This design was run with modified .lib files in place of the original ASAP7 PDK's. Gate delays, capacitances and power were changed (see the excerpt below), so these are not the results of the original ASAP7. The PDK's .lef, .gds and wire RC files are unchanged.

`src/rtl/axil_wr_slave_arbiter.sv`:
```
`default_nettype none
// ============================================================================
// Module      : axil_wr_slave_arbiter
// Description : Write-channel arbiter for one slave port of the AXI-Lite
//               priority interconnect. Grants the lowest-indexed requesting
//               master and holds the grant for the whole AW/W/B transaction.
//               A watchdog drops the grant and pulses timeout_err if the
//               slave never completes.
// Ports       : aclk        - clock, rising edge
//               areset      - synchronous active-high reset
//               req         - per-master write request for this slave
//               aw_hs/w_hs  - AW / W handshakes at the slave port
//               b_hs        - B handshake at the slave port
//               grant       - registered one-hot grant
//               grant_idx   - binary index of granted master (0 when idle)
//               grant_valid - a grant is active
//               timeout_err - one-cycle pulse on watchdog expiry
// Revision    : 1.0 - initial release
// ============================================================================
module axil_wr_slave_arbiter #(
    parameter int NUMBER_MASTER  = 32,
    parameter int TIMEOUT_CYCLES = 1024,
    parameter int IDX_W          = $clog2(NUMBER_MASTER)
) (
    input  logic                     aclk,
    input  logic                     areset,
    input  logic [NUMBER_MASTER-1:0] req,
    input  logic                     aw_hs,
    input  logic                     w_hs,
    input  logic                     b_hs,
    output logic [NUMBER_MASTER-1:0] grant,
    output logic [IDX_W-1:0]         grant_idx,
    output logic                     grant_valid,
    output logic                     timeout_err
);

    localparam logic [1:0] c_ST_IDLE = 2'd0;
    localparam logic [1:0] c_ST_ADDR = 2'd1;
    localparam logic [1:0] c_ST_RESP = 2'd2;

    localparam bit c_WD_EN        = (TIMEOUT_CYCLES > 0);
    localparam int c_CNT_W        = (TIMEOUT_CYCLES > 1) ? $clog2(TIMEOUT_CYCLES) : 1;
    localparam int c_CNT_LAST_I   = c_WD_EN ? (TIMEOUT_CYCLES - 1) : 0;
    localparam logic [c_CNT_W-1:0] c_CNT_LAST = c_CNT_W'(c_CNT_LAST_I);

    logic [1:0]               r_state;
    logic [1:0]               w_state_next;
    logic [NUMBER_MASTER-1:0] r_grant;
    logic [IDX_W-1:0]         r_grant_idx;
    logic                     r_aw_done;
    logic                     r_w_done;
    logic [c_CNT_W-1:0]       r_wd_cnt;
    logic                     r_timeout_err;

    logic [NUMBER_MASTER-1:0] w_req_onehot;
    logic [IDX_W-1:0]         w_req_idx;
    logic                     w_busy;
    logic                     w_addr_done;
    logic                     w_expire;

    // Fixed-priority pick: scanning from the top down lets the lowest set
    // bit overwrite any higher one.
    always_comb begin
        w_req_onehot = '0;
        w_req_idx    = '0;
        for (int i = NUMBER_MASTER - 1; i >= 0; i--) begin
            if (req[i]) begin
                w_req_onehot    = '0;
                w_req_onehot[i] = 1'b1;
                w_req_idx       = IDX_W'(i);
            end
        end
    end

    assign w_busy      = (r_state != c_ST_IDLE);
    // A handshake arriving this cycle counts together with a recorded one.
    assign w_addr_done = (r_aw_done || aw_hs) && (r_w_done || w_hs);
    // A B handshake is only a completion in RESP; one that coincides with
    // expiry there wins over the watchdog.
    assign w_expire    = c_WD_EN && w_busy && (r_wd_cnt == c_CNT_LAST) &&
                         !((r_state == c_ST_RESP) && b_hs);

    // State register
    always_ff @(posedge aclk) begin
        if (areset) begin
            r_state <= c_ST_IDLE;
        end else begin
            r_state <= w_state_next;
        end
    end

    // Next-state logic
    always_comb begin
        w_state_next = r_state;
        case (r_state)
            c_ST_IDLE: begin
                if (|req) begin
                    w_state_next = c_ST_ADDR;
                end
            end
            c_ST_ADDR: begin
                if (w_expire) begin
                    w_state_next = c_ST_IDLE;
                end else if (w_addr_done) begin
                    w_state_next = c_ST_RESP;
                end
            end
            c_ST_RESP: begin
                if (b_hs || w_expire) begin
                    w_state_next = c_ST_IDLE;
                end
            end
            default: w_state_next = c_ST_IDLE;
        endcase
    end

    // Grant, done flags and watchdog
    always_ff @(posedge aclk) begin
        if (areset) begin
            r_grant       <= '0;
            r_grant_idx   <= '0;
            r_aw_done     <= 1'b0;
            r_w_done      <= 1'b0;
            r_wd_cnt      <= '0;
            r_timeout_err <= 1'b0;
        end else begin
            r_timeout_err <= w_expire;
            if (!w_busy) begin
                r_aw_done <= 1'b0;
                r_w_done  <= 1'b0;
                r_wd_cnt  <= '0;
                if (|req) begin
                    r_grant     <= w_req_onehot;
                    r_grant_idx <= w_req_idx;
                end
            end else begin
                r_wd_cnt <= r_wd_cnt + c_CNT_W'(1);
                if (aw_hs) begin
                    r_aw_done <= 1'b1;
                end
                if (w_hs) begin
                    r_w_done <= 1'b1;
                end
                if (w_state_next == c_ST_IDLE) begin
                    r_grant     <= '0;
                    r_grant_idx <= '0;
                end
            end
        end
    end

    // Outputs
    always_comb begin
        grant       = r_grant;
        grant_idx   = r_grant_idx;
        grant_valid = |r_grant;
        timeout_err = r_timeout_err;
    end

endmodule
`default_nettype wire
```
`config.mk`:
```
export PLATFORM = asap7
export DESIGN_NAME = axil_wr_slave_arbiter
export DESIGN_NICKNAME = d
export VERILOG_FILES = /design/src/rtl/axil_wr_slave_arbiter.sv
export SDC_FILE = /design/constraint.sdc
export NUM_CORES = 1
export LEC_CHECK = 0
export BUFFER_PORTS_ARGS = -buffer_cell BUFx2_ASAP7_75t_R
export CAP_MARGIN = 0
export CORE_UTILIZATION = 55
export CORNER = WC
export CTS_CLUSTER_SIZE = 25
export DETAILED_ROUTE_END_ITERATION = 16
export PLACE_DENSITY = 0.81
export SETUP_SLACK_MARGIN = 20.0
export SYNTH_ARGS = -nofsm -noshare
export SYNTH_HDL_FRONTEND = slang
export SYNTH_SLANG_ARGS = --single-unit
export WC_NLDM_LIB_FILES = /design/modified/asap7sc7p5t_AO_RVT_SS_nldm_211120.lib /design/modified/asap7sc7p5t_INVBUF_RVT_SS_nldm_220122.lib /design/modified/asap7sc7p5t_OA_RVT_SS_nldm_211120.lib /design/modified/asap7sc7p5t_SIMPLE_RVT_SS_nldm_211120.lib /design/modified/asap7sc7p5t_SEQ_RVT_SS_nldm_220123.lib
```
`constraint.sdc`:
```
# times in ps, capacitances in fF
create_clock -name aclk -period 1220 [get_ports aclk]
set_input_delay 305 -clock aclk [delete_from_list [all_inputs] [get_ports aclk]]
set_output_delay 305 -clock aclk [all_outputs]
set_load 1 [all_outputs]
```
`asap7_excerpts/config.mk`:
```
# Some lines of asap7/config.mk
# A value set with ?= is a default, which the design's own settings replace.
export DONT_USE_CELLS          = *x1p*_ASAP7* *xp*_ASAP7*
export DONT_USE_CELLS          += SDF* ICG*
export IO_PLACER_H             ?= M4
export IO_PLACER_V             ?= M5
export PLACE_DENSITY ?= 0.60
export MIN_ROUTING_LAYER       ?= M2
export MIN_CLK_ROUTING_LAYER   ?= M4
export MAX_ROUTING_LAYER       ?= M7
```
`asap7_excerpts/tech.lef`:
```
# Some lines of asap7/lef/asap7_tech_1x_201209.lef
LAYER M2
  TYPE ROUTING ;
  DIRECTION HORIZONTAL ;
  WIDTH 0.018 ;
  PITCH 0.045 0.036 ;
END M2
LAYER M3
  TYPE ROUTING ;
  DIRECTION VERTICAL ;
  PITCH 0.036 ;
  WIDTH 0.018 ;
END M3
LAYER M4
  TYPE ROUTING ;
  DIRECTION HORIZONTAL ;
  PITCH 0.048 ;
  WIDTH 0.024 ;
END M4
LAYER M5
  TYPE ROUTING ;
  DIRECTION VERTICAL ;
  PITCH 0.048 ;
  WIDTH 0.024 ;
END M5
LAYER M6
  TYPE ROUTING ;
  DIRECTION HORIZONTAL ;
  PITCH 0.064 ;
  WIDTH 0.032 ;
END M6
LAYER M7
  TYPE ROUTING ;
  DIRECTION VERTICAL ;
  PITCH 0.064 ;
  WIDTH 0.032 ;
  TYPE ROUTING ;
  DIRECTION VERTICAL ;
END M7
# Some lines of asap7/lef/asap7sc7p5t_28_R_1x_220121a.lef
SITE asap7sc7p5t
  CLASS CORE ;
  SIZE 0.054 BY 0.270 ;
END asap7sc7p5t
```
`asap7_excerpts/setRC.tcl`:
```
# Some lines of asap7/setRC.tcl
# Resistance in kohm and capacitance in fF, per um of wire. Final timing uses extracted values instead.
set_layer_rc -layer M2 -resistance 4.62311E-02 -capacitance 1.84542E-01
set_layer_rc -layer M3 -resistance 3.63251E-02 -capacitance 1.53955E-01
set_layer_rc -layer M4 -resistance 2.03083E-02 -capacitance 1.89434E-01
set_layer_rc -layer M5 -resistance 1.93005E-02 -capacitance 1.71593E-01
set_layer_rc -layer M6 -resistance 1.18619E-02 -capacitance 1.76146E-01
set_layer_rc -layer M7 -resistance 1.25311E-02 -capacitance 1.47030E-01
set_wire_rc -signal -resistance 3.23151E-02 -capacitance 1.73323E-01
set_wire_rc -clock -resistance 5.13971E-02 -capacitance 1.44549E-01
```
`asap7_excerpts/modified/cells.lib`:
```
/* Modified .lib (not the original ASAP7 values) */
/* An excerpt, not the whole library; the values are the modified ones that the flow read. Cells:
   for some kinds of gate, the type with the most total area after synthesis of run 1. It also
   covers part of the worst setup path after layout of run 1. Some of that path's arcs have their
   delay table, with only the index points near the path's slews and loads. Of an arc's conditions,
   only those that set its delay on the path are kept. Further tables are examples, with their first
   few index points only. Units and nominal conditions, the same in each file, are given once. Other
   cells, attributes and tables are omitted. */
/* /design/modified/asap7sc7p5t_AO_RVT_SS_nldm_211120.lib (modified) */
library (asap7sc7p5t_AO_RVT_SS_nldm_211120) {
  delay_model : table_lookup;
  capacitive_load_unit (1,ff);
  leakage_power_unit : "1pW";
  time_unit : "1ps";
  voltage_unit : "1V";
  input_threshold_pct_fall : 50;
  input_threshold_pct_rise : 50;
  nom_voltage : 0.63;
  output_threshold_pct_fall : 50;
  output_threshold_pct_rise : 50;
  slew_lower_threshold_pct_fall : 10;
  slew_lower_threshold_pct_rise : 10;
  slew_upper_threshold_pct_fall : 90;
  slew_upper_threshold_pct_rise : 90;
  lu_table_template (delay_template_7x7_x1) {
    variable_1 : input_net_transition;
    variable_2 : total_output_net_capacitance;
  }
  cell (AO21x1_ASAP7_75t_R) {
    area : 0.08748;
    leakage_power () {
      value : 1483.88;
    }
    pin (Y) {
      direction : output;
      function : "(A1 * A2) + (B)";
      timing () {
        related_pin : "A1";
        timing_sense : positive_unate;
        timing_type : combinational;
        cell_rise (delay_template_7x7_x1) {
          index_1 ("5, 10, 20");
          index_2 ("0.72, 1.44");
          values ( \
            "45.8718, 55.6331", \
            "48.2193, 57.9863", \
            "52.7594, 62.4627" \
          );
        }
      }
    }
    pin (A1) {
      direction : input;
      capacitance : 0.545376;
    }
    pin (A2) {
      direction : input;
      capacitance : 0.559947;
    }
    pin (B) {
      direction : input;
      capacitance : 0.560889;
    }
  }
}
/* /design/modified/asap7sc7p5t_INVBUF_RVT_SS_nldm_220122.lib (modified) */
library (asap7sc7p5t_INVBUF_RVT_SS_nldm_211120) {
  lu_table_template (delay_template_7x7_x1) {
    variable_1 : input_net_transition;
    variable_2 : total_output_net_capacitance;
  }
  power_lut_template (power_template_7x7_x1) {
    variable_1 : input_transition_time;
    variable_2 : total_output_net_capacitance;
  }
  cell (BUFx2_ASAP7_75t_R) {
    area : 0.0729;
    leakage_power () {
      value : 1338.99;
    }
    pin (Y) {
      direction : output;
      function : "A";
      timing () {
        related_pin : "A";
        timing_sense : positive_unate;
        timing_type : combinational;
        cell_fall (delay_template_7x7_x1) {
          index_1 ("5, 10");
          index_2 ("1.44, 2.88, 5.76");
          values ( \
            "32.9513, 38.4814, 47.8819", \
            "34.9172, 40.4295, 49.8434" \
          );
        }
      }
    }
    pin (A) {
      direction : input;
      capacitance : 0.450785;
    }
  }
  cell (INVx1_ASAP7_75t_R) {
    area : 0.04374;
    leakage_power () {
      value : 579.87;
    }
    pin (Y) {
      direction : output;
      function : "!A";
      timing () {
        related_pin : "A";
        timing_sense : negative_unate;
        timing_type : combinational;
        cell_rise (delay_template_7x7_x1) {
          index_1 ("5, 10, 20");
          index_2 ("0.72, 1.44");
          values ( \
            "12.122, 17.8404", \
            "14.2807, 20.0386", \
            "18.5562, 24.4351" \
          );
        }
      }
      internal_power () {
        related_pin : "A";
        rise_power (power_template_7x7_x1) {
          index_1 ("5, 10");
          index_2 ("0.72, 1.44, 2.88");
          values ( \
            "0.116013, 0.117804, 0.119077", \
            "0.112696, 0.115249, 0.11675" \
          );
        }
      }
    }
    pin (A) {
      direction : input;
      capacitance : 0.491951;
    }
  }
}
/* /design/modified/asap7sc7p5t_OA_RVT_SS_nldm_211120.lib (modified) */
library (asap7sc7p5t_OA_RVT_SS_nldm_211120) {
  lu_table_template (delay_template_7x7_x1) {
    variable_1 : input_net_transition;
    variable_2 : total_output_net_capacitance;
  }
  cell (OA21x2_ASAP7_75t_R) {
    area : 0.10206;
    leakage_power () {
      value : 3119.6;
    }
    pin (Y) {
      direction : output;
      function : "(A1 * B) + (A2 * B)";
      timing () {
        related_pin : "B";
        timing_sense : positive_unate;
        timing_type : combinational;
        when : "(A1 * !A2)";
        cell_fall (delay_template_7x7_x1) {
          index_1 ("10, 20, 40");
          index_2 ("1.44, 2.88, 5.76");
          values ( \
            "32.5045, 37.978, 47.4102", \
            "37.0641, 42.5431, 51.9883", \
            "45.5283, 51.0593, 60.6137" \
          );
        }
      }
    }
    pin (A1) {
      direction : input;
      capacitance : 0.523265;
    }
    pin (A2) {
      direction : input;
      capacitance : 0.553782;
    }
    pin (B) {
      direction : input;
      capacitance : 0.54224;
    }
  }
}
/* /design/modified/asap7sc7p5t_SIMPLE_RVT_SS_nldm_211120.lib (modified) */
library (asap7sc7p5t_SIMPLE_RVT_SS_nldm_211120) {
  lu_table_template (delay_template_7x7_x1) {
    variable_1 : input_net_transition;
    variable_2 : total_output_net_capacitance;
  }
  power_lut_template (power_template_7x7_x1) {
    variable_1 : input_transition_time;
    variable_2 : total_output_net_capacitance;
  }
  cell (AND2x2_ASAP7_75t_R) {
    area : 0.08748;
    leakage_power () {
      value : 3026.34;
    }
    pin (Y) {
      direction : output;
      function : "(A * B)";
      timing () {
        related_pin : "A";
        timing_sense : positive_unate;
        timing_type : combinational;
        cell_rise (delay_template_7x7_x1) {
          index_1 ("5, 10, 20");
          index_2 ("1.44, 2.88");
          values ( \
            "38.8143, 46.597", \
            "40.7702, 48.5491", \
            "44.3635, 52.1181" \
          );
        }
      }
    }
    pin (A) {
      direction : input;
      capacitance : 0.55937;
    }
    pin (B) {
      direction : input;
      capacitance : 0.612985;
    }
  }
  cell (NAND2x1_ASAP7_75t_R) {
    area : 0.08748;
    leakage_power () {
      value : 795.522;
    }
    pin (Y) {
      direction : output;
      function : "(!A) + (!B)";
      timing () {
        related_pin : "A";
        timing_sense : negative_unate;
        timing_type : combinational;
        cell_rise (delay_template_7x7_x1) {
          index_1 ("5, 10");
          index_2 ("0.72, 1.44, 2.88");
          values ( \
            "18.7193, 24.6549, 36.2761", \
            "20.7755, 26.7621, 38.4314" \
          );
        }
      }
    }
    pin (A) {
      direction : input;
      capacitance : 1.03589;
    }
    pin (B) {
      direction : input;
      capacitance : 1.03538;
    }
  }
  cell (NOR2x1_ASAP7_75t_R) {
    area : 0.08748;
    leakage_power () {
      value : 2001.74;
    }
    pin (Y) {
      direction : output;
      function : "(!A * !B)";
      internal_power () {
        related_pin : "B";
        rise_power (power_template_7x7_x1) {
          index_1 ("5, 10");
          index_2 ("0.72, 1.44");
          values ( \
            "0.204132, 0.207103", \
            "0.198659, 0.202222" \
          );
        }
      }
    }
    pin (A) {
      direction : input;
      capacitance : 0.78037;
    }
    pin (B) {
      direction : input;
      capacitance : 0.793193;
    }
  }
  cell (NOR2x2_ASAP7_75t_R) {
    area : 0.1458;
    pin (Y) {
      direction : output;
      function : "(!A * !B)";
      timing () {
        related_pin : "B";
        timing_sense : negative_unate;
        timing_type : combinational;
        cell_rise (delay_template_7x7_x1) {
          index_1 ("20, 40");
          index_2 ("1.44, 2.88");
          values ( \
            "30.5209, 39.3089", \
            "37.9591, 49.5505" \
          );
        }
      }
    }
    pin (A) {
      direction : input;
      capacitance : 1.50241;
    }
    pin (B) {
      direction : input;
      capacitance : 1.59959;
    }
  }
  cell (OR3x1_ASAP7_75t_R) {
    area : 0.08748;
    leakage_power () {
      value : 1357.97;
    }
    pin (Y) {
      direction : output;
      function : "(A) + (B) + (C)";
    }
    pin (A) {
      direction : input;
      capacitance : 0.455819;
    }
    pin (B) {
      direction : input;
      capacitance : 0.424049;
    }
    pin (C) {
      direction : input;
      capacitance : 0.424482;
    }
  }
  cell (OR5x1_ASAP7_75t_R) {
    area : 0.11664;
    pin (Y) {
      direction : output;
      function : "(A) + (B) + (C) + (D) + (E)";
      timing () {
        related_pin : "C";
        timing_sense : positive_unate;
        timing_type : combinational;
        cell_fall (delay_template_7x7_x1) {
          index_1 ("40, 80, 160");
          index_2 ("0.72, 1.44, 2.88");
          values ( \
            "135.264, 148.304, 168.874", \
            "147.225, 160.353, 180.888", \
            "164.15, 177.864, 199.382" \
          );
        }
      }
    }
    pin (A) {
      direction : input;
      capacitance : 0.400938;
    }
    pin (B) {
      direction : input;
      capacitance : 0.360833;
    }
    pin (C) {
      direction : input;
      capacitance : 0.359551;
    }
    pin (D) {
      direction : input;
      capacitance : 0.360613;
    }
    pin (E) {
      direction : input;
      capacitance : 0.391486;
    }
  }
  cell (XOR2x2_ASAP7_75t_R) {
    area : 0.16038;
    leakage_power () {
      value : 3686.51;
    }
    pin (Y) {
      direction : output;
      function : "(A * !B) + (!A * B)";
      timing () {
        related_pin : "A";
        timing_sense : positive_unate;
        timing_type : combinational;
        when : "!B";
        cell_rise (delay_template_7x7_x1) {
          index_1 ("5, 10, 20");
          index_2 ("1.44, 2.88, 5.76");
          values ( \
            "57.9899, 68.7084, 87.1764", \
            "60.5469, 71.2425, 89.6974", \
            "64.9518, 75.647, 94.0722" \
          );
        }
      }
    }
    pin (A) {
      direction : input;
      capacitance : 1.00823;
    }
    pin (B) {
      direction : input;
      capacitance : 1.07238;
    }
  }
}
/* /design/modified/asap7sc7p5t_SEQ_RVT_SS_nldm_220123.lib (modified) */
library (asap7sc7p5t_SEQ_RVT_SS_nldm_220123) {
  lu_table_template (delay_template_7x7) {
    variable_1 : input_net_transition;
    variable_2 : total_output_net_capacitance;
  }
  power_lut_template (passive_power_template_7x1) {
    variable_1 : input_transition_time;
  }
  cell (DFFHQNx1_ASAP7_75t_R) {
    area : 0.2916;
    leakage_power () {
      value : 3305.65;
    }
    pin (QN) {
      direction : output;
      function : "IQN";
      timing () {
        related_pin : "CLK";
        timing_sense : non_unate;
        timing_type : rising_edge;
        cell_rise (delay_template_7x7) {
          index_1 ("5, 10");
          index_2 ("0.72, 1.44, 2.88");
          values ( \
            "121.253, 134.701, 156.722", \
            "124.433, 137.872, 159.904" \
          );
        }
      }
    }
    pin (CLK) {
      direction : input;
      capacitance : 0.442172;
      internal_power () {
        when : "(!D * !QN)";
        fall_power (passive_power_template_7x1) {
          index_1 ("5, 10");
          values ( \
            "0.315911, 0.314439" \
          );
        }
      }
    }
    pin (D) {
      direction : input;
      capacitance : 0.519479;
    }
    ff (IQN,IQNN) {
      clocked_on : "CLK";
      next_state : "!D";
    }
  }
}
```
Results with the modified .lib:
# Word-level counts from Yosys, hierarchy flattened

Cells that the tools add are included.

Register bits: 52
Output and inout bits: 39
Input bits: 37
Word-level logic and storage cells: 104

Reductions and logical operators: 16
Bitwise gates (word level): 1
Equality and inequality tests: 4
Add/subtract/negate cells: 1
Multiplexer cells: 75

Operators by type and width:

| kind                  | count |
|---|---|
| $mux 32               | 35 |
| $mux 5                | 35 |
| $reduce_or 32->1      | 2 |
| $add 10x1->10 const B | 1 |
| $eq 10x10->1 const B  | 1 |
| $mux 2                | 4 |
| $pmux 2 s3            | 1 |
| $logic_and 1x1->1     | 4 |
| $logic_not 2->1       | 2 |
| $reduce_bool 2->1     | 2 |
| $logic_or 1x1->1      | 3 |
| $eq 2x1->1 const B    | 1 |
| $eq 2x2->1 const B    | 1 |
| $ne 2x1->1 const B    | 1 |
| $reduce_and 2->1      | 1 |
| $reduce_or 2->1       | 1 |
| $logic_not 1->1       | 1 |
| $not 1->1             | 1 |

# Depth between registers and ports, before layout

Gate-level depths: netlist of run 1.

Word-level depth: 34
Gate-level depth with buffers: 8
Gate-level depth less buffers: 8

# Worst setup path after synthesis of run 1

No wires, ideal clock.

Path kind: in2reg
From: in req[4]
To: reg r_grant[31] (netlist: grant[31])
Cell stages on the path: 8
Arrival time: 1,107.7 ps
Setup time: 52.4 ps
Required time: 1,167.6 ps
Slack: 59.9 ps
Buffers on the path: 0
Cells stage by stage: OR4x2 OR5x1 OR3x2 OR2x6 OR3x1 OR3x1 OA21x2 NOR2x2

Longest elaborated chain between the ends: 7
Elaborated cells on any way between the ends: 14

RTL lines:

| what                                                                     | RTL line | source |
|---|---|---|
| from (decl)                                                              | 27       | `input logic [NUMBER_MASTER-1:0] req,` |
| parallel branches: the longest is 7 deep, another holds $reduce_or 32->1 | --       |  |
| to (signal assigned)                                                     | 133      | `r_grant <= w_req_onehot;` |
| to (decl)                                                                | 48       | `logic [NUMBER_MASTER-1:0] r_grant;` |

Several ways; the timed one is not identified. The select of a mux whose other input is x is not followed.
A chain may end at the register's enable or synchronous reset.

# Final worst setup path of run 1

From: in req[8]
To: reg r_grant[31] (netlist: grant[31])

Longest elaborated chain between the ends: 11
Elaborated cells on any way between the ends: 18

RTL lines:

| what                  | RTL line | source |
|---|---|---|
| $mux 32 (9 in series) | 67       | `if (req[i]) begin` |
| $mux 32               | 132      | `if (\|req) begin` |
| $mux 32               | 128      | `if (!w_busy) begin` |

Several ways; a longest one is shown, not always the timed one. The select of a mux whose other input is x is not followed.

# Cells and area after synthesis of run 1, for the excerpt's cell types

Cells by type:

| library cell                  | count | area of all instances (µm²) |
|---|---|---|
| DFFHQNx1                      | 52    | 15.163 |
| INVx1                         | 84    | 3.674 |
| NOR2x1                        | 35    | 3.062 |
| OA21x2                        | 30    | 3.062 |
| OR3x1                         | 26    | 2.274 |
| AND2x2                        | 13    | 1.137 |
| AO21x1                        | 13    | 1.137 |
| NAND2x1                       | 9     | 0.787 |
| OR5x1                         | 6     | 0.700 |
| BUFx2                         | 8     | 0.583 |
| XOR2x2                        | 1     | 0.160 |
| NOR2x2                        | 1     | 0.146 |
| types not in the excerpt (20) | 87    | 9.929 |
| total                         | 365   | 41.815 |

# Cell delays on the worst setup path of the routed design of run 1

Extracted parasitics: loads include the wires, and delays are computed at the effective capacitance, not at the whole load.

Path kind: in2reg
Input arrival: 305.0 ps

Arc by arc:

| library cell | timing arc | edge in and out | input wire delay (ps) | input slew (ps) | load capacitance (fF) | cell delay (ps) |
|---|---|---|---|---|---|---|
| BUFx2        | A -> Y     | fall -> fall    | 0.0                   | 0.1             | 4.12                  | 40.5 |
| OR4x2        | D -> Y     | fall -> fall    | 0.3                   | 34.2            | 2.48                  | 149.0 |
| OR5x1        | C -> Y     | fall -> fall    | 0.1                   | 61.8            | 1.11                  | 148.9 |
| OR3x2        | B -> Y     | fall -> fall    | 0.1                   | 56.0            | 1.53                  | 118.6 |
| OR2x6        | B -> Y     | fall -> fall    | 0.1                   | 46.3            | 4.52                  | 95.1 |
| OR3x1        | C -> Y     | fall -> fall    | 0.6                   | 41.2            | 1.31                  | 100.5 |
| OR3x1        | C -> Y     | fall -> fall    | 0.1                   | 47.4            | 0.72                  | 93.9 |
| OA21x2       | B -> Y     | fall -> fall    | 0.1                   | 34.6            | 1.73                  | 44.3 |
| NOR2x2       | B -> Y     | fall -> rise    | 0.2                   | 27.0            | 0.59                  | 27.3 |

Arrival time: 1,124.8 ps
Required time: 1,283.7 ps
Slack: 158.9 ps

Results with the modified .lib:
==> results of run 1 <==
layout make-up:
class | instances | area (um^2)
Sequential cell | 52 | 15.2
Clock buffer | 5 | 0.365
Multi-Input combinational cell | 220 | 22.2
Inverter | 84 | 3.67
Clock inverter | 3 | 0.262
Fill cell | 438 | 22.7
Timing Repair Buffer | 82 | 6.08
Tap cell | 62 | 1.81
kinds of logic (layout without fill, tap and decap cells):
| family | count (synthesis) | in the layout | synth area share, % |
|---|---|---|---|
| flops | 52 | 52 | 36.3 |
| buf+inv | 93 | 174 | 10.5 |
| xor+xnor | 1 | 1 | 0.384 |
| compound gates | 69 | 69 | 18.7 |
| simple gates | 150 | 150 | 34.1 |
routing by layer:
| metal | GRT usage [%] | wire length [um] |
|---|---|---|
| M7 | 0 | 0 |
| M6 | 0 | 0 |
| M5 | 3.26 | 43 |
| M4 | 3.86 | 82 |
| M3 | 18.2 | 393 |
| M2 | 20.5 | 339 |
cells in the mapped netlist (all sizes together):
master,instances,area [um^2]
INV,84,3.67
DFFHQN,52,15.2
NOR2,36,3.21
OA21,30,3.06
OR3,27,2.38
OR4,23,2.51
AND2,13,1.14
AO21,13,1.14
OR2,13,1.25
AND3,12,1.05
BUF,9,0.729
NAND2,9,0.787
OAI22,9,1.31
OR5,8,0.962
AND4,5,0.510
AND5,4,0.467
AO32,3,0.350
AOI21,3,0.350
OA211,3,0.350
OAI21,3,0.350
AOI211,2,0.350
AOI221,1,0.204
OA22,1,0.146
OA31,1,0.219
XOR2,1,0.160
worst max-delay path by stage:
stage / end / slack (ps) / depth (start not counted)
after global routing: grant_idx[0] / 142 / 8
after CTS: grant[31] / 163 / 9
after detailed placement: grant[31] / 41 / 9
final: grant[31] / 159 / 9
after floorplan: grant[31] / 60 / 8
after global placement: grant[31] / 52 / 9
stage by stage:
step	cells	total power [mW]
floorplan	365	0.0384
global placement	500	0.0422
detailed placement	500	0.0423
CTS	508	0.0588
global route	508	0.0606
finish	508	0.0585
critical path: stages:
cell and delay, ps:
BUFx2_ASAP7_75t_R 40, OR4x2_ASAP7_75t_R 149, OR5x1_ASAP7_75t_R 149, OR3x2_ASAP7_75t_R 119, OR2x6_ASAP7_75t_R 95, OR3x1_ASAP7_75t_R 101
OR3x1_ASAP7_75t_R 94, OA21x2_ASAP7_75t_R 44, NOR2x2_ASAP7_75t_R 27
registers in the layout, indices dropped and copies added (netlist names):
signal / count
grant: 32
grant_idx: 5
r_aw_done: 1
r_state: 2
r_w_done: 1
r_wd_cnt: 10
timeout_err: 1
power breakdown:
group	switching, mW	total, mW	internal (mW)
Combinational	0.00698	0.0123	0.00474
Sequential	0.000566	0.0290	0.0283
Clock	0.0129	0.0172	0.00432
Total	0.0205	0.0585	0.0374
layout by cell type, fill, tap and decap left out, drive strengths merged:
master / Yosys / routed
AND3: 12 / 12
AOI211: 2 / 2
DFFHQN: 52 / 52
OA21: 30 / 30
AO32: 3 / 3
AND4: 5 / 5
OAI21: 3 / 3
AOI21: 3 / 3
OR2: 13 / 13
AND5: 4 / 4
OR5: 8 / 8
XOR2: 1 / 1
OR3: 27 / 27
AND2: 13 / 13
BUF: 9 / 87
NAND2: 9 / 9
INV: 84 / 87
AOI221: 1 / 1
OA22: 1 / 1
OA31: 1 / 1
AO21: 13 / 13
OAI22: 9 / 9
OR4: 23 / 23
OA211: 3 / 3
NOR2: 36 / 36
==> run summary, run 1 <==
==================================================================================================
PortBufs ............................................................................           75
Start point of the worst hold path ..................................................    r_aw_done
Least setup slack across all paths after layout .....................................       159 ps
Total global routing overflow .......................................................            0
Flop and latch count out of synthesis ...............................................           52
Slew Limit Headroom .................................................................        26.2%
Resize count post-CTS ...............................................................            0
Total number of vias ................................................................         3375
Required time of the worst setup path ...............................................      1284 ps
Starting Density ....................................................................        57.8%
Core ar. ............................................................................    72.3 um^2
Final critical path time including I/O delays and setup .............................      1061 ps
CTS tree ............................................................................        built
Post-Syn Area .......................................................................    41.8 um^2
Crit path from ......................................................................       req[8]
Vias in the first global route ......................................................         3160
Drt total wl ........................................................................       859 um
Wire length of the first global-routing pass ........................................      1400 um
Routed length per placed instance ...................................................      1.69 um
Proportion of layout cells with a drive suffix above 1 ..............................        37.4%
Final core utilization ..............................................................        68.6%
Worst-case reg-to-reg path depth ....................................................            8
Clk buf depth .......................................................................            2
Final Max Tran Viols ................................................................            0
Unrepaired setup endpoints after global routing .....................................           no
Number of DRC markers after the initial detailed-route iteration ....................           55
Worst slack on hold paths ...........................................................       156 ps
Startpoint of the worst register-to-register path ...................................  r_wd_cnt[0]
Fraction of the cycle the final worst path needs ....................................        87.0%
Setup crit end kind .................................................................    flip-flop
Pin count of the biggest net entering global routing ................................           32
Startpoint type of the worst setup path .............................................   input port
Sum of negative setup slack .........................................................         0 ps
Number of antenna diodes ............................................................            0
Number of buffers inserted for hold repair after clock tree synthesis ...............            0
Routability-driven placement congestion ratio .......................................        0.546
Pre-CTS setup slack .................................................................      40.8 ps
Post-CTS setup buffer count .........................................................            0
Yosys synthesis warning count .......................................................            1
Final net count .....................................................................          482
Actual transition at the worst max-transition pin ...................................       236 ps
Half-perimeter wire length of the detailed placement result .........................       677 um
Clock transition time at the flip-flop clock pins of the worst setup and hold paths .        93 ps
Total setup violations reported at the end of the flow ..............................            0
Total GRT Usage .....................................................................        9.39%
Netlist cell types ..................................................................           32
FP Rows .............................................................................           31
Number of top-level pins ............................................................           76
Synthesized instance count ..........................................................          365
Chip Width ..........................................................................      10.7 um
DRC violations left .................................................................            0
Run status .......................................................................... finished clean
WS Path Type ........................................................................ input port to flip-flop
Latest clock arrival within the worst-skew pair .....................................       106 ps
R2R Path End ........................................................................ grant_idx[0]
Htree depth .........................................................................            2
TritonCTS sink count ................................................................           52
Peak fanout along the critical path .................................................            7
Sequential cell area fraction in the yosys report ...................................        36.3%
Final Instance Area .................................................................    49.6 um^2
Synthesized net count ...............................................................          402
Worst Hold Path Cells ...............................................................            2
Placed standard-cell area ...........................................................    49.0 um^2
Iteration count of the initial detailed-routing pass ................................            4
Cell at the root of the clock tree .................................................. BUFx2_ASAP7_75t_R
Pwr dens ............................................................................ 1180 nW/um^2
Floorplan die height ................................................................      10.7 um
Worst VDD drop ......................................................................     0.412 mV
Max capacitance violation total .....................................................            0
Detail-routed via count per cell ....................................................         6.64
Die Area ............................................................................     115 um^2
Final clock skew ....................................................................      13.8 ps
Area growth from synthesis to layout ................................................        18.6%
Leakage component of the power ......................................................       694 nW
Class of the tightest hold or removal check ......................................... flip-flop to flip-flop
Number of buffers created by CTS ....................................................            5
Count of antenna-violating nets left after detailed routing .........................            0
R2r setup slk .......................................................................       175 ps
Fmax ................................................................................      942 MHz
Signal arrival time at the worst endpoint ...........................................      1125 ps
Mean Syn Cell Area ..................................................................   0.115 um^2
Hold violation total from the final report ..........................................            0
Worst Hold Path EP ..................................................................    r_aw_done
==================================================================================================
Note: power is estimated with default switching activity, not from simulation.
==> run 2, diff against run 1 <==
--- a/config.mk
+++ b/config.mk
@@ -11,6 +11,7 @@
 export CORNER = WC
 export CTS_CLUSTER_SIZE = 25
 export DETAILED_ROUTE_END_ITERATION = 16
+export MAX_ROUTING_LAYER = M5
 export PLACE_DENSITY = 0.81
 export SETUP_SLACK_MARGIN = 20.0
 export SYNTH_ARGS = -nofsm -noshare
Results with the modified .lib:
==> run 2 against run 1 <==
Clock power fell by 2%. Register-to-register slack got worse by 3 ps. Count of clock-buffer cells in the layout rose by 1. Design area barely moved. Critical path depth did not move. Core utilization barely moved. Sequential share of layout area barely moved. Combinational power barely moved. Non-clock buffer count did not move. Global-route usage rose by 2.8 points. Clock skew fell by 1.5 ps. Cell count fell by 0.20%.
==> run summary, run 2 (synthesis gave the netlist of run 1 again) <==
==================================================================================================
Final critical path time including I/O delays and setup .............................      1061 ps   +0.249 ps
PnR Total Power .....................................................................    0.0580 mW   -0.88%
Maximum cell stage delay along the critical path ....................................       188 ps   +39 ps
Final Max Tran Viols ................................................................            0   unchanged
Buffer and inverter count on the worst path .........................................            2   +1
Unrepaired setup endpoints after global routing .....................................           no
Commonest non-fill, non-tap cell in the layout ...................................... INVx1_ASAP7_75t_R
Drt total wl ........................................................................       856 um   -0.35%
Peak fanout along the critical path .................................................           25   +18
Area growth from synthesis to layout ................................................        18.6%   about the same
Run status .......................................................................... finished clean
Worst VDD drop ......................................................................     0.393 mV   -4.6%
Class of the tightest hold or removal check ......................................... flip-flop to flip-flop
Sum of negative setup slack .........................................................         0 ps   unchanged
Start point of the worst hold path ..................................................    r_aw_done
Hold violation total from the final report ..........................................            0   unchanged
Fmax ................................................................................      942 MHz   about the same
Number of buffers created by CTS ....................................................            5   unchanged
Pwr dens ............................................................................ 1170 nW/um^2   -0.82%
Final clock skew ....................................................................      12.3 ps   -1.51 ps
Cell type with the highest occurrence count on the critical path .................... NOR2x1_ASAP7_75t_R
WS Path Type ........................................................................ input port to flip-flop
Required time of the worst setup path ...............................................      1279 ps   -4 ps
M2 Use GR ...........................................................................        21.5%   +1.0 points
Routing usage on M4 .................................................................        2.42%   -1.4 points
Setup crit end kind .................................................................    flip-flop
Routed M4 length ....................................................................        66 um   -20%
Proportion of layout cells with a drive suffix above 1 ..............................        37.3%   -0.14 points
Global Route M3 Usage ...............................................................        18.1%   -0.14 points
CTS tree ............................................................................        built
Count of antenna-violating nets left after detailed routing .........................            0   unchanged
Wire length of the first global-routing pass ........................................      1380 um   -1.3%
Startpoint type of the worst setup path .............................................   input port
Starting Density ....................................................................        57.8%   unchanged
FP Rows .............................................................................           31   unchanged
Slew Limit Headroom .................................................................        27.4%   +1.2 points
Total number of vias ................................................................         3323   -1.5%
Fraction of the cycle the final worst path needs ....................................        87.0%   about the same
R2r setup slk .......................................................................       172 ps   -3 ps
Latest clock arrival within the worst-skew pair .....................................       105 ps   about the same
Core ar. ............................................................................    72.3 um^2   unchanged
Logic gate share of total power .....................................................        21.2%   +0.2 points
DRC violations left .................................................................            0   unchanged
PortBufs ............................................................................           75   unchanged
Number of antenna diodes ............................................................            0   unchanged
Number of flip-flops under the largest register name ................................           32   unchanged
Number of top-level pins ............................................................           76   unchanged
Pin count of the biggest net entering global routing ................................           32   unchanged
Slowest stage cell, crit path ....................................................... OR5x2_ASAP7_75t_R
Number of buffers inserted for hold repair after clock tree synthesis ...............            0   unchanged
Floorplan die height ................................................................      10.7 um   unchanged
Clock transition time at the flip-flop clock pins of the worst setup and hold paths .        87 ps   -6 ps
Post-CTS setup buffer count .........................................................            0   unchanged
Routed length per placed instance ...................................................      1.69 um   -0.15%
TritonCTS sink count ................................................................           52   unchanged
Cell at the root of the clock tree .................................................. BUFx2_ASAP7_75t_R
Actual transition at the worst max-transition pin ...................................       232 ps   -3.83 ps
Crit path from ......................................................................      req[16]
Leakage component of the power ......................................................       694 nW   about the same
Most frequent cells in the layout ................................................... INVx1_ASAP7_75t_R (84), BUFx2_ASAP7_75t_R (80), DFFHQNx1_ASAP7_75t_R (52)
Reported net switching power ........................................................    0.0198 mW   -3.1%
Chip Width ..........................................................................      10.7 um   unchanged
Max capacitance violation total .....................................................            0   unchanged
M2 wire length ......................................................................       349 um   +2.9%
Internal power of the cells .........................................................    0.0375 mW   +0.32%
Signal arrival time at the worst endpoint ...........................................      1121 ps   -4 ps
Vias in the first global route ......................................................         3238   +2.5%
Delay-heaviest family, CP ........................................................... simple AND/OR/NAND/NOR gates
Top Usage Layer GRT .................................................................           M2
Clock share of power ................................................................        28.9%   -0.5 points
Htree depth .........................................................................            2   unchanged
Half-perimeter wire length of the detailed placement result .........................       675 um   -0.27%
Die Area ............................................................................     115 um^2   unchanged
Clk buf depth .......................................................................            2   unchanged
Sequential share of power ...........................................................        50.0%   +0.4 points
M3 Routed Length ....................................................................       393 um   unchanged
Critical-path cell list ............................................................. BUFx2, OR4x1, OR5x2, NOR2x1, AO21x1, OAI21x1, BUFx3, OA21x2, NOR2x1
Total setup violations reported at the end of the flow ..............................            0   unchanged
Iteration count of the initial detailed-routing pass ................................            4   unchanged
Startpoint of the worst register-to-register path ...................................  r_wd_cnt[0]
Total GRT Usage .....................................................................        12.2%   +2.8 points
Routability-driven placement congestion ratio .......................................        0.600   +9.8%
Number of DRC markers after the initial detailed-route iteration ....................           53   -3.6%
Resize count post-CTS ...............................................................            0   unchanged
Final net count .....................................................................          482   unchanged
Total global routing overflow .......................................................            0   unchanged
Fraction of power spent switching nets ..............................................        34.2%   -0.78 points
Detail-routed via count per cell ....................................................         6.55   -1.3%
==================================================================================================
## run 2: cell types whose count changed in the layout (fill, tap and decap cells not counted), sizes merged
cell / previous run / this run
INV: 87 / 85
BUF: 87 / 88
## run 2: stage by stage
stage          util (%)  hold slack (ps)  cells  setup WS, ps  instance area (um^2)
3_5_place_dp       67.7              160    500          45.8                  49.0
4_1_cts            68.5              157    507           167                  49.6
5_1_grt            68.5              163    507           135                  49.6
3_3_place_gp       67.7              156    500          52.5                  49.0
2_1_floorplan         -              154    365          59.9                  41.8
6_report           68.5              155    507           159                  49.6
## run 2: final timing paths
kind                                endpoint  cells after the start
worst max register to register  grant_idx[0]                      8
worst min-delay path               r_aw_done                      2
worst max-delay path               grant[29]                      9
worst min register to register     r_aw_done                      2
## run 2: layout make-up
class / count / area, um^2
inverters: 84 / 3.67
flip-flops and latches: 52 / 15.2
clock inverters: 1 / 0.117
fillers: 417 / 22.7
multi-input cells: 220 / 22.2
well taps: 62 / 1.81
repair buffers: 82 / 6.08
clock buffers: 6 / 0.481
## run 2: power groups by stage
stage | combinational [mW] | sequential [mW] | clock (mW)
detailed placement | 0.0122 | 0.0301 | 0
finish | 0.0123 | 0.0290 | 0.0168
global route | 0.0129 | 0.0291 | 0.0181
floorplan | 0.00843 | 0.0300 | 0
CTS | 0.0122 | 0.0290 | 0.0171
global placement | 0.0121 | 0.0301 | 0
## run 2: per-layer routing
layer  vias up  part of all wire, %
M7           -                    0
M6           0                    0
M5           0                  5.4
M4          44                  7.7
M3         179                   46
M2        1716                   41
M1        1384                    -
## run 2: worst register-to-register path: stages, from the launching register on
cell	delay (ps)
DFFHQNx1_ASAP7_75t_R	217
OR5x1_ASAP7_75t_R	186
OR3x1_ASAP7_75t_R	142
OR4x1_ASAP7_75t_R	159
AND2x2_ASAP7_75t_R	74
OAI21x1_ASAP7_75t_R	43
INVx1_ASAP7_75t_R	39
OR4x1_ASAP7_75t_R	123
OAI21x1_ASAP7_75t_R	29
